`src/rtl/vga_pkg.sv`:
```
`default_nettype none
// ============================================================================
// Package  : vga_pkg
// Brief    : Default 640x480@60 timing, colour-mode encodings and the shared
//            sync/active region decode used by both axis timers.
// Revision : 1.0 - initial release
// ============================================================================
package vga_pkg;

    localparam int C_H_PW   = 96;
    localparam int C_H_BP   = 48;
    localparam int C_H_DISP = 640;
    localparam int C_H_FP   = 16;
    localparam int C_H_TOT  = C_H_PW + C_H_BP + C_H_DISP + C_H_FP;

    localparam int C_V_PW   = 2;
    localparam int C_V_BP   = 29;
    localparam int C_V_DISP = 480;
    localparam int C_V_FP   = 10;
    localparam int C_V_TOT  = C_V_PW + C_V_BP + C_V_DISP + C_V_FP;

    localparam logic MODE_MONO   = 1'b0;
    localparam logic MODE_DIRECT = 1'b1;

    // Regions are half-open and start at count 0: [0,pw) sync, [pw+bp, pw+bp+disp) active.
    function automatic logic [1:0] region_flags(
        input int count,
        input int pw,
        input int bp,
        input int disp
    );
        logic w_sync;
        logic w_active;
        w_sync   = (count < pw);
        w_active = (count >= pw + bp) && (count < pw + bp + disp);
        return {w_sync, w_active};
    endfunction

endpackage
`default_nettype wire

```
`src/rtl/vga_axis_timer.sv`:
```
`default_nettype none
// ============================================================================
// Module   : vga_axis_timer
// Brief    : Enable-gated wrapping counter for one display axis, with sync and
//            active region flags and a wrap pulse for cascading.
// Revision : 1.0 - initial release
// ============================================================================
module vga_axis_timer
    import vga_pkg::*;
#(
    parameter int TOTAL = C_H_TOT,
    parameter int PW    = C_H_PW,
    parameter int BP    = C_H_BP,
    parameter int DISP  = C_H_DISP,
    parameter int CNT_W = 10
) (
    input  logic             clk,
    input  logic             rst_n,
    input  logic             i_en,
    output logic [CNT_W-1:0] o_count,
    output logic             o_sync,
    output logic             o_active,
    output logic             o_wrap
);

    localparam logic [CNT_W-1:0] c_LAST = CNT_W'(TOTAL - 1);

    logic [CNT_W-1:0] r_count;
    logic [1:0]       w_flags;
    logic             w_at_last;

    assign w_at_last = (r_count == c_LAST);

    always_ff @(posedge clk) begin
        if (!rst_n) begin
            r_count <= '0;
        end else if (i_en) begin
            r_count <= w_at_last ? '0 : r_count + 1'b1;
        end
    end

    // Combinational so the next axis advances on the same edge this one wraps.
    assign o_wrap   = i_en & w_at_last;
    assign w_flags  = region_flags(32'(r_count), PW, BP, DISP);
    assign o_sync   = w_flags[1];
    assign o_active = w_flags[0];
    assign o_count  = r_count;

endmodule
`default_nettype wire

```
`src/rtl/vga_sig_gen_param.sv`:
```
`default_nettype none
// ============================================================================
// Module   : vga_sig_gen_param
// Brief    : Parametrised VGA timing generator with a two-stage pixel pipeline
//            between the frame-buffer read port and the VGA pins.
// Revision : 1.0 - initial release
// ============================================================================
module vga_sig_gen_param
    import vga_pkg::*;
#(
    parameter int   CLK_DIV     = 4,
    parameter int   H_PW        = C_H_PW,
    parameter int   H_BP        = C_H_BP,
    parameter int   H_DISP      = C_H_DISP,
    parameter int   H_FP        = C_H_FP,
    parameter int   V_PW        = C_V_PW,
    parameter int   V_BP        = C_V_BP,
    parameter int   V_DISP      = C_V_DISP,
    parameter int   V_FP        = C_V_FP,
    parameter logic HS_POL      = 1'b0,
    parameter logic VS_POL      = 1'b0,
    parameter int   COORD_W     = 10,
    parameter int   SCALE_SHIFT = 2,
    parameter int   ADDR_X_W    = 8,
    parameter int   ADDR_Y_W    = 7
) (
    input  logic                         CLK,
    input  logic                         RESET,
    input  logic                         MODE,
    input  logic [15:0]                  CONFIG_COLOURS,
    input  logic [7:0]                   VGA_DATA,
    output logic                         PIX_EN,
    output logic [ADDR_Y_W+ADDR_X_W-1:0] VGA_ADDR,
    output logic [COORD_W-1:0]           ADDRH,
    output logic [COORD_W-1:0]           ADDRV,
    output logic                         VGA_HS,
    output logic                         VGA_VS,
    output logic                         DE,
    output logic [7:0]                   VGA_COLOUR,
    output logic                         FRAME_START
);

    localparam int c_H_TOT   = H_PW + H_BP + H_DISP + H_FP;
    localparam int c_V_TOT   = V_PW + V_BP + V_DISP + V_FP;
    localparam int c_MAX_TOT = (c_H_TOT > c_V_TOT) ? c_H_TOT : c_V_TOT;
    localparam int c_CNT_W   = (c_MAX_TOT > 1) ? $clog2(c_MAX_TOT) : 1;
    localparam int c_A_W     = ADDR_Y_W + ADDR_X_W;

    localparam logic [c_CNT_W-1:0] c_H_OFF = c_CNT_W'(H_PW + H_BP);
    localparam logic [c_CNT_W-1:0] c_V_OFF = c_CNT_W'(V_PW + V_BP);

    logic               w_pix_en;
    logic [c_CNT_W-1:0] w_hc;
    logic [c_CNT_W-1:0] w_vc;
    logic               w_hsync;
    logic               w_vsync;
    logic               w_hact;
    logic               w_vact;
    logic               w_act;
    logic               w_h_wrap;
    logic               w_v_wrap;

    logic [COORD_W-1:0] w_addrh_next;
    logic [COORD_W-1:0] w_addrv_next;
    logic [c_A_W-1:0]   w_vga_addr_next;
    logic [7:0]         w_mono_colour;
    logic [7:0]         w_colour_next;

    logic               r_hs1;
    logic               r_vs1;
    logic               r_de1;
    logic [COORD_W-1:0] r_addrh;
    logic [COORD_W-1:0] r_addrv;
    logic [c_A_W-1:0]   r_vga_addr;

    logic               r_hs;
    logic               r_vs;
    logic               r_de;
    logic [7:0]         r_colour;

    // ------------------------------------------------------------------------
    // Pixel-rate divider
    // ------------------------------------------------------------------------
    generate
        if (CLK_DIV > 1) begin : g_div
            localparam int                 c_DIV_W    = $clog2(CLK_DIV);
            localparam logic [c_DIV_W-1:0] c_DIV_LAST = c_DIV_W'(CLK_DIV - 1);

            logic [c_DIV_W-1:0] r_div;

            always_ff @(posedge CLK) begin
                if (!RESET) begin
                    r_div <= '0;
                end else if (w_pix_en) begin
                    r_div <= '0;
                end else begin
                    r_div <= r_div + 1'b1;
                end
            end

            assign w_pix_en = (r_div == c_DIV_LAST);
        end else begin : g_div_bypass
            assign w_pix_en = 1'b1;
        end
    endgenerate

    // ------------------------------------------------------------------------
    // Horizontal and vertical position counters
    // ------------------------------------------------------------------------
    vga_axis_timer #(
        .TOTAL (c_H_TOT),
        .PW    (H_PW),
        .BP    (H_BP),
        .DISP  (H_DISP),
        .CNT_W (c_CNT_W)
    ) u_h_timer (
        .clk      (CLK),
        .rst_n    (RESET),
        .i_en     (w_pix_en),
        .o_count  (w_hc),
        .o_sync   (w_hsync),
        .o_active (w_hact),
        .o_wrap   (w_h_wrap)
    );

    vga_axis_timer #(
        .TOTAL (c_V_TOT),
        .PW    (V_PW),
        .BP    (V_BP),
        .DISP  (V_DISP),
        .CNT_W (c_CNT_W)
    ) u_v_timer (
        .clk      (CLK),
        .rst_n    (RESET),
        .i_en     (w_h_wrap),
        .o_count  (w_vc),
        .o_sync   (w_vsync),
        .o_active (w_vact),
        .o_wrap   (w_v_wrap)
    );

    // ------------------------------------------------------------------------
    // Stage 1: coordinates, frame-buffer address and region flags
    // ------------------------------------------------------------------------
    assign w_act        = w_hact & w_vact;
    assign w_addrh_next = w_act ? COORD_W'(w_hc - c_H_OFF) : '0;
    assign w_addrv_next = w_act ? COORD_W'(w_vc - c_V_OFF) : '0;

    // Drop the scale bits so each frame-buffer cell covers 2^SCALE_SHIFT pixels per axis.
    assign w_vga_addr_next = {ADDR_Y_W'(w_addrv_next >> SCALE_SHIFT),
                              ADDR_X_W'(w_addrh_next >> SCALE_SHIFT)};

    always_ff @(posedge CLK) begin
        if (!RESET) begin
            r_hs1      <= 1'b0;
            r_vs1      <= 1'b0;
            r_de1      <= 1'b0;
            r_addrh    <= '0;
            r_addrv    <= '0;
            r_vga_addr <= '0;
        end else if (w_pix_en) begin
            r_hs1      <= w_hsync;
            r_vs1      <= w_vsync;
            r_de1      <= w_act;
            r_addrh    <= w_addrh_next;
            r_addrv    <= w_addrv_next;
            r_vga_addr <= w_vga_addr_next;
        end
    end

    // ------------------------------------------------------------------------
    // Stage 2: pin-level sync, data enable and colour
    // ------------------------------------------------------------------------
    assign w_mono_colour = VGA_DATA[0] ? CONFIG_COLOURS[15:8] : CONFIG_COLOURS[7:0];
    assign w_colour_next = !r_de1                ? 8'h00    :
                           (MODE == MODE_DIRECT) ? VGA_DATA : w_mono_colour;

    always_ff @(posedge CLK) begin
        if (!RESET) begin
            r_hs     <= ~HS_POL;
            r_vs     <= ~VS_POL;
            r_de     <= 1'b0;
            r_colour <= 8'h00;
        end else if (w_pix_en) begin
            r_hs     <= r_hs1 ? HS_POL : ~HS_POL;
            r_vs     <= r_vs1 ? VS_POL : ~VS_POL;
            r_de     <= r_de1;
            r_colour <= w_colour_next;
        end
    end

    assign PIX_EN      = w_pix_en;
    assign FRAME_START = w_v_wrap;
    assign VGA_ADDR    = r_vga_addr;
    assign ADDRH       = r_addrh;
    assign ADDRV       = r_addrv;
    assign VGA_HS      = r_hs;
    assign VGA_VS      = r_vs;
    assign DE          = r_de;
    assign VGA_COLOUR  = r_colour;

endmodule
`default_nettype wire

```
`config.mk`:
```
export PLATFORM = ihp-sg13g2
export DESIGN_NAME = vga_sig_gen_param
export DESIGN_NICKNAME = d
export VERILOG_FILES = /design/src/rtl/vga_pkg.sv /design/src/rtl/vga_axis_timer.sv /design/src/rtl/vga_sig_gen_param.sv
export SDC_FILE = /design/constraint.sdc
export NUM_CORES = 1
export LEC_CHECK = 0
export BUFFER_PORTS_ARGS = -buffer_cell sg13g2_buf_2
export CORE_AREA = 20 20 124 127
export CTS_CLUSTER_DIAMETER = 80
export CTS_CLUSTER_SIZE = 8
export DETAILED_ROUTE_END_ITERATION = 10
export DIE_AREA = 0 0 144 147
export PLACE_DENSITY = 0.76
export SYNTH_ARGS = -nofsm -noshare
export SYNTH_HDL_FRONTEND = slang
export SYNTH_SLANG_ARGS = --single-unit
```
`constraint.sdc`:
```
create_clock -name CLK -period 1.2 [get_ports CLK]
set_input_delay 0.06 -clock CLK [delete_from_list [all_inputs] [get_ports CLK]]
set_output_delay 0.06 -clock CLK [all_outputs]
set_load 0.005 [all_outputs]
```
# [After elaboration in Yosys (flattened, before gate mapping)]
# Cells that the tools add are included.
[classes] n_addsub=5 n_mul=0 n_div=0 order_cmp=6 n_eq_ne=3 shift=0 n_mux=9 bitwise_logic=4 reduce_logical=3
[ops] operator="10-bit 2-to-1 mux" n=4
[ops] operator="8-bit 2-to-1 mux" n=3
[ops] operator="10-bit by 1-bit adder with 10-bit output (second input constant)" n=2
[ops] operator="10-bit == test (second input constant)" n=2
[ops] operator="10-bit by 5-bit greater-or-equal comparator with 1-bit output (second input constant)" n=1
[ops] operator="10-bit by 8-bit greater-or-equal comparator with 1-bit output (second input constant)" n=1
[ops] operator="10-bit less-than comparator (second input constant)" n=1
[ops] operator="10-bit by 2-bit less-than comparator with 1-bit output (second input constant)" n=1
[ops] operator="10-bit by 7-bit less-than comparator with 1-bit output (second input constant)" n=1
[ops] operator="10-bit by 9-bit less-than comparator with 1-bit output (second input constant)" n=1
[ops] operator="10-bit by 5-bit subtractor with 10-bit output (second input constant)" n=1
[ops] operator="10-bit by 8-bit subtractor with 10-bit output (second input constant)" n=1
[ops] operator="1-bit AND" n=3
[ops] operator="2-bit by 1-bit adder with 2-bit output (second input constant)" n=1
[ops] operator="2-bit == test (second input constant)" n=1
[ops] operator="1-bit logical AND" n=2
[ops] operator="1-bit 2-to-1 mux" n=2
[ops] operator="2-bit OR reduction" n=1
[ops] operator="1-bit NOT" n=1
[word_totals] ff_bits=71 latch_bits=0 mem_bits_rw=0 rom_bits=0 in_bits=27 output_inout_bits=48 wordCells=43 mem_count=0

# [Longest topological paths before layout]
# Gate-level depths: netlist of run 1.
[logic_depth] word_depth=4 depth_mapped=7 mapped_depth_nobuf=5

# [Cells and area by module]
# Synthesis of run 1 repeated with hierarchy kept, for this count alone.
[hier_totals] cells_unflattened=311 area_unflattened_um2=5341.4
[modules_own_cells] mod="vga_sig_gen_param" n_inst=1 cells_per_inst=194 area_each_um2=3354.7 seq_area_each_um2=1763.6
[modules_own_cells] mod="vga_axis_timer (u_v_timer)" n_inst=1 cells_per_inst=60 area_each_um2=1014.2 seq_area_each_um2=489.9
[modules_own_cells] mod="vga_axis_timer (u_h_timer)" n_inst=1 cells_per_inst=57 area_each_um2=972.5 seq_area_each_um2=489.9

# [Worst setup path before layout of run 1]
# OpenSTA, ideal clock, no wires.
[synth_path] path_kind="register to register" from="reg g_div.r_div[0]" to="reg u_v_timer.r_count[3], in the netlist u_v_timer.o_count[3]" setup_time_ns=0.138 arrival_ns=0.995 t_required_ns=1.062 slack_ns=0.067 path_stages_with_launch=7 n_path_buf=1 period_less_slack_ns=1.133 path_cell_list="dfrbpq_1 and4_2 and4_1 buf_8 nand2b_2 or2_1 a221oi_1"
[synth_between] elab_chain_cells=2
[synth_lines] element="start: declaration" line_no="vga_sig_gen_param.sv:89" source="logic [c_DIV_W-1:0] r_div;"
[synth_lines] element="start signal: assignment" line_no="vga_sig_gen_param.sv:97" source="r_div <= r_div + 1'b1;"
[synth_lines] element="2-bit == test" line_no="vga_sig_gen_param.sv:101" source="assign w_pix_en = (r_div == c_DIV_LAST);"
[synth_lines] element="1-bit AND" line_no="vga_axis_timer.sv:43" source="assign o_wrap = i_en & w_at_last;"
[synth_lines] element="end signal: assignment" line_no="vga_axis_timer.sv:38" source="r_count <= w_at_last ? '0 : r_count + 1'b1;"
[synth_lines] element="end: declaration" line_no="vga_axis_timer.sv:28" source="logic [CNT_W-1:0] r_count;"
# No other way between the ends.
# A chain may end at the register's enable or synchronous reset.

# [Worst setup path in the final report of run 1]
[layout_path] from="reg u_v_timer.r_count[5], in the netlist u_v_timer.o_count[5]" to="out FRAME_START"
[layout_between] elab_chain_cells=2
[layout_lines] element="10-bit == test" line_no="vga_axis_timer.sv:32" source="assign w_at_last = (r_count == c_LAST);"
[layout_lines] element="1-bit AND" line_no="vga_axis_timer.sv:43"
[layout_lines] element="end: declaration" line_no="vga_sig_gen_param.sv:40" source="output logic FRAME_START"
# No other way between the ends.

==> results.yml, run 1 <==
outcome:
  status: "finished, violations left"
  violated_checks: "setup timing"
final_layout:
  final_core_utilization_pct: 61.45
  mostFrequentLayoutCell: "buf_2"
  post_route_cells_drive_above_1_share_pct: 23.68
  layout.cells.most_common_list: "81 x buf_2, 55 x tiehi, 54 x nand2_1"
  num_antenna_cells: 0
  nets: 501
  filler_cell_count: 576
  synthToLayoutAreaGrowth_pct: 26.87
clocking:
  cts_tree: "done"
  cts_num_sinks: 55
  insertion_delay_ps: 240
  htree_levels: 3
  clock_tree.root_cell: "buf_4"
  cts-root-to-sink-buffers: 2
  cts_inserted_buffers: 9
  clkTransAtPathRegs_ps: 50
critical_path:
  required_ps: 1140
  worstSetupPathType: "reg -> out"
  cp.buffers_inverters: 1
  end_kind: "output pin"
  timing.critical_path.from: "u_v_timer.o_count[5]"
  timing.critical_path.slowest_stage_cell: "or4_1"
  critical_path_arrival_ps: 1200
  regToRegSetupSlack_ps: 10
  crit_path_max_fanout: 2
  r2r_start: "u_v_timer.o_count[5]"
  worstReg2RegEnd: "ADDRV[5]"
  timing.critical_path.cells: "or4_1, nor4_2, nand4_1, nor2_2, buf_2"
  worst_path_dominant_cell_family: "simple AND/OR/NAND/NOR gates"
  critical_path.startpoint_type: "flop"
  cp_slowest_stage_delay_ps: 220
  r2r.worst_path.cells: 9
logic_synthesis:
  synth.ff_latch_count: 55
  synth.yosys.warnings: 1
  avgSynthCellArea_um2: 16.12
  mappedNetlistArea_um2: 5126
  yosys_most_used_dff: "dfrbpq_1"
  yosysUniqueCellTypes: 33
  post_synth_inst_count: 318
  seq_area_frac_synth_pct: 52.57
timing:
  worst-slew-pin-transition_ps: 205.1
  rsz0062_at_grt: "true"
  max_fanout_violation_count: 0
  relSlewSlack_pct: 91.82
  share_of_the_cycle_needed_by_the_critical_path_after_routing_pct: 105.0
  fmaxAchievable_mhz: 793.5
  finalMaxSlewViolations: 0
  final_critical_path_setup_slack_ps: -60.16
  finalCriticalPeriod_ps: 1260
  setup_viol_count_final: 1
  timing.hold.ws_ps: 45.21
  final-hold-violation-count: 0
  worst_clock_skew_ps: 8.050
detailed_routing:
  wirelength_um: 10330
  wire_per_inst_um: 21.84
  drcViolationCount: 0
  dr_iter_0_viols: 109
  post_drt_via_cell_ratio: 5.180
  drt-pass1-iter-count: 4
  ant_nets: 0
  detailroute.via_count: 2450
global_route:
  antenna_found_initial: 0
  grt_use_total_pct: 6.726
  grt_pass1_vias: 2536
  remaining_global_route_overflow: 0
  pin_count_of_the_biggest_net_entering_global_routing: 9
  grt_pass1_wl_um: 16130
place:
  hpwl_um: 8171
  finalWeightedCongestion: 0.5652
  place.port_buffers: 73
die:
  fp.dieH_um: 147
  initial_core_utilization_pct: 48.44
  boundaryPins: 75
  floorplan.die_area_um2: 21170
  core_area_um2: 10580
  floorplan.tapcells: 0
  std_cell_rows: 27
  dieWidth_um: 144
power:
  power-per-cell-area_nw_per_um2: 507.1
  fin_total_pwr_mw: 3.298
  total_leakage_power_nw: 282.6
  vdd_ir_drop_max_mv: 3.689
min_path:
  worstHoldStart: "VGA_DATA[7]"
  hold_class: "in -> reg"
  worstHoldPathCells: 3
  end_point_of_the_worst_hold_path: "VGA_COLOUR[7]"
job:
  cap_viol_max_count: 0
-- worst max path at each step --
stage	slack, ps	endpoint	cells past startpoint
final	-60	FRAME_START	5
after global routing	-130	FRAME_START	5
after CTS	-80	FRAME_START	5
after detailed placement	-70	u_v_timer.o_count[9]	5
after global placement	40	ADDRH[1]	6
after floorplan	70	u_v_timer.o_count[3]	6
-- metrics by stage --
| step | setup TNS [ps] | cell area (um2) | setup WS, ps | instances |
|---|---|---|---|---|
| final | -60.16 | 6503 | -60.16 | 473 |
| after global routing | -661.7 | 6503 | -129.0 | 473 |
| after CTS | -79.09 | 6445 | -79.09 | 470 |
| after detailed placement | -305.3 | 6187 | -67.94 | 449 |
| after global placement | 0 | 6187 | 36.66 | 449 |
| after floorplan | 0 | 5518 | 66.61 | 372 |
-- where the power goes --
part	switching, mW	internal [mW]
clock network	0.388	0.279
registers	0.00450	2.48
logic	0.0877	0.0599
total	0.480	2.82
-- metal layers --
metal,global-route usage [%],vias up,wire length (um)
Metal3,10.06,43,4394
Metal1,-,1338,-
Metal5,0,-,45
Metal2,17.91,1065,5736
Metal4,0,4,156
-- timing repair --
item	4_1_cts	5_1_grt
hold buffers	1	0
resized for setup	6	10
setup buffers	11	5
pin swaps	8	10
endpoints found under the hold margin	2	0
setup endpoints to repair	22	36
-- worst register-to-register path: stages (launching register included) --
cell      delay (ps)
dfrbpq_2         200
or4_1            220
buf_1             80
buf_1             70
a21oi_1           80
nor2_2            60
nand3_1           50
buf_4            100
buf_4            120
o21ai_1           80
-- kinds of logic (layout without fill, tap and decap cells) --
| logic type | Yosys count | in the layout | synth area share, % |
|---|---|---|---|
| other cells | 2 | 56 | 0.2832 |
| flops | 55 | 55 | 52.57 |
| compound gates | 57 | 57 | 10.44 |
| buf+inv | 43 | 144 | 6.584 |
| xor+xnor | 26 | 26 | 7.363 |
| simple gates | 135 | 135 | 22.76 |
-- area by class of cell --
class / instances / area (um2) / area share, %
sequential: 55 / 2700 / 41.52
multi-input combinational: 218 / 2121 / 32.62
timing repair buffer: 120 / 1063 / 16.35
tie: 56 / 406.4 / 6.250
clock buffer: 9 / 130.6 / 2.009
inverter: 14 / 76.20 / 1.172
clock inverter: 1 / 5.443 / 0.08371
-- state kept, by name (all words and copies together) (netlist names) --
name	flops
ADDRH	9
DE	1
ADDRV	9
VGA_VS	1
r_hs1	1
VGA_ADDR	1
r_de1	1
u_v_timer.o_count	10
VGA_HS	1
r_vs1	1
VGA_COLOUR	8
u_h_timer.o_count	10
g_div.r_div	2
-- Yosys cell counts, types with 3 or more instances --
master	number	area (um2)
dfrbpq_1	55	2694
xnor2_1	20	290.3
nor4_2	3	65.32
nand2b_1	10	90.72
a21oi_1	21	190.5
nor3_1	9	81.65
nand2_1	54	391.9
xor2_1	6	87.09
nor2_1	32	232.2
buf_1	23	166.9
inv_1	14	76.20
nand4_1	5	54.43
o21ai_1	31	281.2
nand3_1	7	63.50
(Power assumes the default switching activity.)
==> run 2, diff against run 1 <==
Settings changed: CORE_AREA 20 20 124 127 to 20 20 126 129, DIE_AREA 0 0 144 147 to 0 0 146 149, SYNTH_HIERARCHICAL set to 1.
==> results.yml, run 2 <==
clocking:
  cts_tree: "done"
  insertion_delay_ps: 240
  htree_levels: 3
  cts_num_sinks: 56
  clock_tree.root_cell: "buf_4"
  cts_inserted_buffers: 9
  cts-root-to-sink-buffers: 2
  clkTransAtPathRegs_ps: 50
final_layout:
  post_route_cells_drive_above_1_share_pct: 25.00
  nets: 514
  num_antenna_cells: 0
  mostFrequentLayoutCell: "buf_2"
  layout.cells.most_common_list: "83 x buf_2, 60 x buf_1, 56 x tiehi"
  finish.instance_area_um2: 6927
  filler_cell_count: 605
  synthToLayoutAreaGrowth_pct: 29.69
die:
  fp.dieH_um: 149
  boundaryPins: 75
  floorplan.tapcells: 0
  floorplan.die_area_um2: 21750
  initial_core_utilization_pct: 47.79
  std_cell_rows: 28
  core_area_um2: 11180
  dieWidth_um: 146
timing:
  final-hold-violation-count: 0
  worst-slew-pin-transition_ps: 207.4
  setup_viol_count_final: 19
  finalMaxSlewViolations: 0
  rsz0062_at_grt: "true"
  share_of_the_cycle_needed_by_the_critical_path_after_routing_pct: 119.7
  fmaxAchievable_mhz: 696.3
  timing.hold.ws_ps: 90.12
  relSlewSlack_pct: 91.73
  finalCriticalPeriod_ps: 1436
  max_fanout_violation_count: 0
  fin_tns_setup_ps: -1949
  final_critical_path_setup_slack_ps: -236.1
  worst_clock_skew_ps: 8.559
critical_path:
  required_ps: 1140
  crit_end: "FRAME_START"
  critical_path.startpoint_type: "flop"
  worstReg2RegEnd: "u_v_timer/o_count[9]"
  regToRegSetupSlack_ps: -220
  timing.critical_path.from: "g_div.r_div[1]"
  crit_path_max_fanout: 2
  worstSetupPathType: "reg -> out"
  end_kind: "output pin"
  r2r_start: "g_div.r_div[1]"
  r2r.worst_path.cells: 12
  critical_path_arrival_ps: 1380
global_route:
  antenna_found_initial: 0
  metal3_usage_pct: 9.360
  remaining_global_route_overflow: 0
  grt_pass1_wl_um: 16010
  grtUsagemetal4_pct: 0
  grt_use_total_pct: 6.522
  pin_count_of_the_biggest_net_entering_global_routing: 9
  grt_pass1_vias: 2547
  busiest_grt_layer: "Metal2"
  grt_use_metal2_pct: 17.92
logic_synthesis:
  avgSynthCellArea_um2: 17.18
  yosys_most_used_dff: "dfrbpq_1"
  yosys.area.top_type: "dfrbpq_1"
  seq_area_frac_synth_pct: 51.36
  synth.top_cell.area_share_pct: 51.36
  yosysUniqueCellTypes: 35
  synthMostInstantiatedCell: "dfrbpq_1"
  synth.ff_latch_count: 56
  post_synth_most_frequent_cells: "56 x dfrbpq_1, 35 x nand2_1, 35 x o21ai_1"
  post_synth_inst_count: 311
  post_synth_main_area_contributors: "dfrbpq_1 51%, xnor2_1 6.0%, o21ai_1 5.9%"
  synth.yosys.warnings: 5
  mappedNetlistArea_um2: 5342
min_path:
  hold_class: "in -> reg"
detailed_routing:
  drt-pass1-iter-count: 4
  ant_nets: 0
  detailroute.via_count: 2526
  wirelength_um: 10380
  dr_iter_0_viols: 111
  post_drt_via_cell_ratio: 5.134
  drcViolationCount: 0
  wire_per_inst_um: 21.10
outcome:
  violated_checks: "setup timing"
  status: "finished, violations left"
place:
  hpwl_um: 8069
  finalWeightedCongestion: 0.5783
  place.port_buffers: 74
  detailed_place.area_um2: 6457
job:
  cap_viol_max_count: 0
power:
  power-per-cell-area_nw_per_um2: 497.7
  vdd_ir_drop_max_mv: 4.830
  total_leakage_power_nw: 298.2
## run 2: changes by cell type after synthesis, moves of 4 or more
cell / delta
o21ai_1: +4
buf_1: -6
and2_1: +17
buf_2: +5
nor2_1: -17
mux2_1: +7
nand2_1: -19
xor2_1: +4
a21oi_1: -12
## run 2: cell families (layout without fill, tap and decap cells)
kind of cell	Yosys count	count (layout)	synth area share [%]
and+or+nand+nor	117	117	20.18
DFF	56	56	51.36
AOI/OAI and AO/OA	52	52	9.202
buffers and inverters	42	170	7.031
xor gates and xnor gates	32	32	8.696
muxes	9	9	3.125
other	3	56	0.4076
## run 2: worst min path at each step
| stage | start | to | slack, ps | depth (start not counted) |
|---|---|---|---|---|
| 2_1_floorplan | RESET | u_h_timer/o_count[0] | 150 | 1 |
| 3_3_place_gp | RESET | g_div.r_div[1] | 250 | 2 |
| 3_5_place_dp | RESET | g_div.r_div[1] | 240 | 2 |
| 4_1_cts | VGA_DATA[5] | VGA_COLOUR[5] | 80 | 4 |
| 5_1_grt | VGA_DATA[5] | VGA_COLOUR[5] | 90 | 4 |
| 6_report | VGA_DATA[5] | VGA_COLOUR[5] | 90 | 4 |
## run 2: where the power goes
group / internal (mW) / switching, mW
clock network: 0.342 / 0.406
registers: 2.52 / 0.00542
logic: 0.0842 / 0.0864
## run 2: metrics by stage
step,cells,worst slack (ps),utilization [%],power [mW]
CTS,490,-252.0,61.67,3.463
floorplan,364,-206.0,-,2.659
detailed placement,457,-109.6,57.78,2.716
finish,492,-236.1,61.98,3.448
global placement,457,-65.91,57.78,2.713
global route,492,-331.5,61.98,3.541
## run 2: worst max-delay path, stage by stage, from the launching register on
cell and delay, ps:
dfrbpq_2 200, nand2_2 70, inv_4 30, nand4_1 80, buf_2 110, nor4_2 150, buf_2 130, nand4_1 130
buf_1 110, nor2_2 50, buf_2 80
## run 2: timing repair
item,CTS,global route
setup endpoints to repair,12,48
gates resized for setup,22,10
endpoints found under the hold margin,2,0
setup buffers,20,10
hold buffers,1,0
pin swaps,6,5
## run 2: per-layer routing
| layer | routed length, um | vias up |
|---|---|---|
| Metal5 | 20 | - |
| Metal4 | 192 | 2 |
| Metal3 | 4304 | 39 |
| Metal2 | 5865 | 1118 |
| Metal1 | - | 1367 |
## run 2: cell type report
class                           count  area [um2]  share of cell area, %
Clock buffer                       16       181.4                  2.619
Inverter                           13       76.20                  1.100
Multi-Input combinational cell    210        2275                  32.84
Sequential cell                    56        2749                  39.68
Tie cell                           56       406.4                  5.867
Timing Repair Buffer              141        1239                  17.89
==> run 3, diff against run 2 <==
Settings changed: CORE_AREA 20 20 126 129 to 20 20 137 140, CTS_CLUSTER_SIZE 8 to 5, DIE_AREA 0 0 146 149 to 0 0 157 160, PLACE_DENSITY 0.76 to not set, SETUP_SLACK_MARGIN set to 0.1.
==> results.yml, run 3 (synthesis gave the netlist of run 2 again) <==
outcome:
  status: "finished, violations left"
  violated_checks: "setup timing"
detailed_routing:
  drcViolationCount: 0
  drt-pass1-iter-count: 4
  wire_per_inst_um: 20.76
  wirelength_metal2_um: 6018
  post_drt_via_cell_ratio: 4.877
  wirelength_um: 10130
  dr_wl_metal3_um: 3913
  detailroute.via_count: 2380
  ant_nets: 0
  dr_iter_0_viols: 85
  metal4_wirelength_um: 199
global_route:
  grt_pass1_vias: 2461
  grt_pass1_wl_um: 15800
  remaining_global_route_overflow: 0
  pin_count_of_the_biggest_net_entering_global_routing: 9
  antenna_found_initial: 0
  grt_use_total_pct: 5.557
die:
  initial_core_utilization_pct: 39.08
  floorplan.tapcells: 0
  floorplan.die_area_um2: 25120
  core_area_um2: 13670
  fp.dieH_um: 160
  boundaryPins: 75
  dieWidth_um: 157
  std_cell_rows: 31
power:
  combPwrFrac_pct: 4.4
  power.switching_fraction_pct: 14.51
  pwr-share-clk_pct: 21.7
  p_int_mw: 2.925
  power-per-cell-area_nw_per_um2: 498.3
  vdd_ir_drop_max_mv: 14.06
  switching_power_total_uw: 496.6
  fin_total_pwr_mw: 3.422
  power_frac_seq_pct: 73.9
  total_leakage_power_nw: 453.5
timing:
  finalCriticalPeriod_ps: 1371
  worst-slew-pin-transition_ps: 178.3
  setup_viol_count_final: 12
  final_critical_path_setup_slack_ps: -170.8
  finalMaxSlewViolations: 0
  final-hold-violation-count: 0
  worst_clock_skew_ps: 3.098
  share_of_the_cycle_needed_by_the_critical_path_after_routing_pct: 114.2
  max_fanout_violation_count: 0
  relSlewSlack_pct: 92.89
  rsz0062_at_grt: "true"
  fmaxAchievable_mhz: 729.5
job:
  cap_viol_max_count: 0
final_layout:
  filler_cell_count: 821
  final_core_utilization_pct: 50.25
  finish.instance_area_um2: 6868
  mostFrequentLayoutCell: "buf_2"
  num_antenna_cells: 0
  nets: 511
  post_route_cells_drive_above_1_share_pct: 25.00
  final_cell_count_no_fill: 488
  layout.cells.most_common_list: "82 x buf_2, 58 x buf_1, 56 x tiehi"
  synthToLayoutAreaGrowth_pct: 28.57
clocking:
  clock_tree.root_cell: "buf_4"
  insertion_delay_ps: 240
  cts_tree: "done"
  cts_inserted_buffers: 9
  cts_num_sinks: 56
  cts-root-to-sink-buffers: 2
  clkTransAtPathRegs_ps: 50
  htree_levels: 3
critical_path:
  critical_path.startpoint_type: "flop"
  crit_path_max_fanout: 3
  critical_path_arrival_ps: 1500
  end_kind: "flop"
  worstSetupPathType: "reg -> reg"
  required_ps: 1320
place:
  hpwl_um: 8020
  finalWeightedCongestion: 0.4566
  dpl.cell_count: 459
  place_ws_ps: -104.1
  place.port_buffers: 74
  detailed_place.area_um2: 6492
min_path:
  hold_class: "in -> reg"
[run 3: cell types whose count changed in the layout (fill, tap and decap cells not counted), sizes merged]
cell,change
buf,-3
dlygate4sd3,-1
[run 3: path summary, 6_finish.rpt]
check / from / cells after the start / to / slack, ps
setup / recovery: g_div.r_div[1] / 12 / u_v_timer/o_count[9] / -170
hold / removal: RESET / 3 / u_h_timer/o_count[9] / 70
setup reg to reg: g_div.r_div[1] / 12 / u_v_timer/o_count[9] / -170
hold reg to reg: DE / 2 / DE / 290
[run 3: critical path: stages, from the launching register on]
cell      delay, ps
dfrbpq_1        200
nand2_2          80
inv_4            30
nand4_1          90
buf_2           110
nor4_2          110
buf_2           120
nand4_1         100
buf_1            90
buf_1            60
buf_1            70
o21ai_1         150
nor2_1           60
[run 3: stage by stage]
stage	setup TNS (ps)	hold WS (ps)
final	-1382	67.69
after global routing	-3415	50.97
after CTS	-1582	63.93
after detailed placement	-508.4	278.2
after global placement	-146.5	274.2
after floorplan	-1084	146.5
[run 3: cell type report]
cell class                      count  area [um2]  area share [%]
Timing Repair Buffer              138        1198           17.44
Clock buffer                       15       174.2           2.536
Tie cell                           56       406.4           5.918
Sequential cell                    56        2749           40.03
Inverter                           13       76.20           1.110
Multi-Input combinational cell    210        2264           32.97
[run 3: routing by layer]
layer | track usage, % | up-vias | share of wire (%)
Metal5 | 0 | - | 0
Metal4 | 0 | 0 | 2.0
Metal3 | 7.808 | 32 | 39
Metal2 | 15.19 | 992 | 59
Metal1 | - | 1356 | -
[run 3: power groups by stage]
stage / Sequential (mW) / Combinational (mW) / Clock (mW)
after floorplan: 2.57 / 0.0922 / 0
after detailed placement: 2.57 / 0.148 / 0
after CTS: 2.53 / 0.149 / 0.770
after global routing: 2.52 / 0.170 / 0.837
final: 2.53 / 0.152 / 0.743
after global placement: 2.57 / 0.146 / 0
[run 3: repair_timing]
action                     4_1_cts  5_1_grt
hold buffers                     0        0
gates resized for setup          8       15
setup endpoints to repair       36       43
pin swaps                        6        8
setup buffers                    6        8
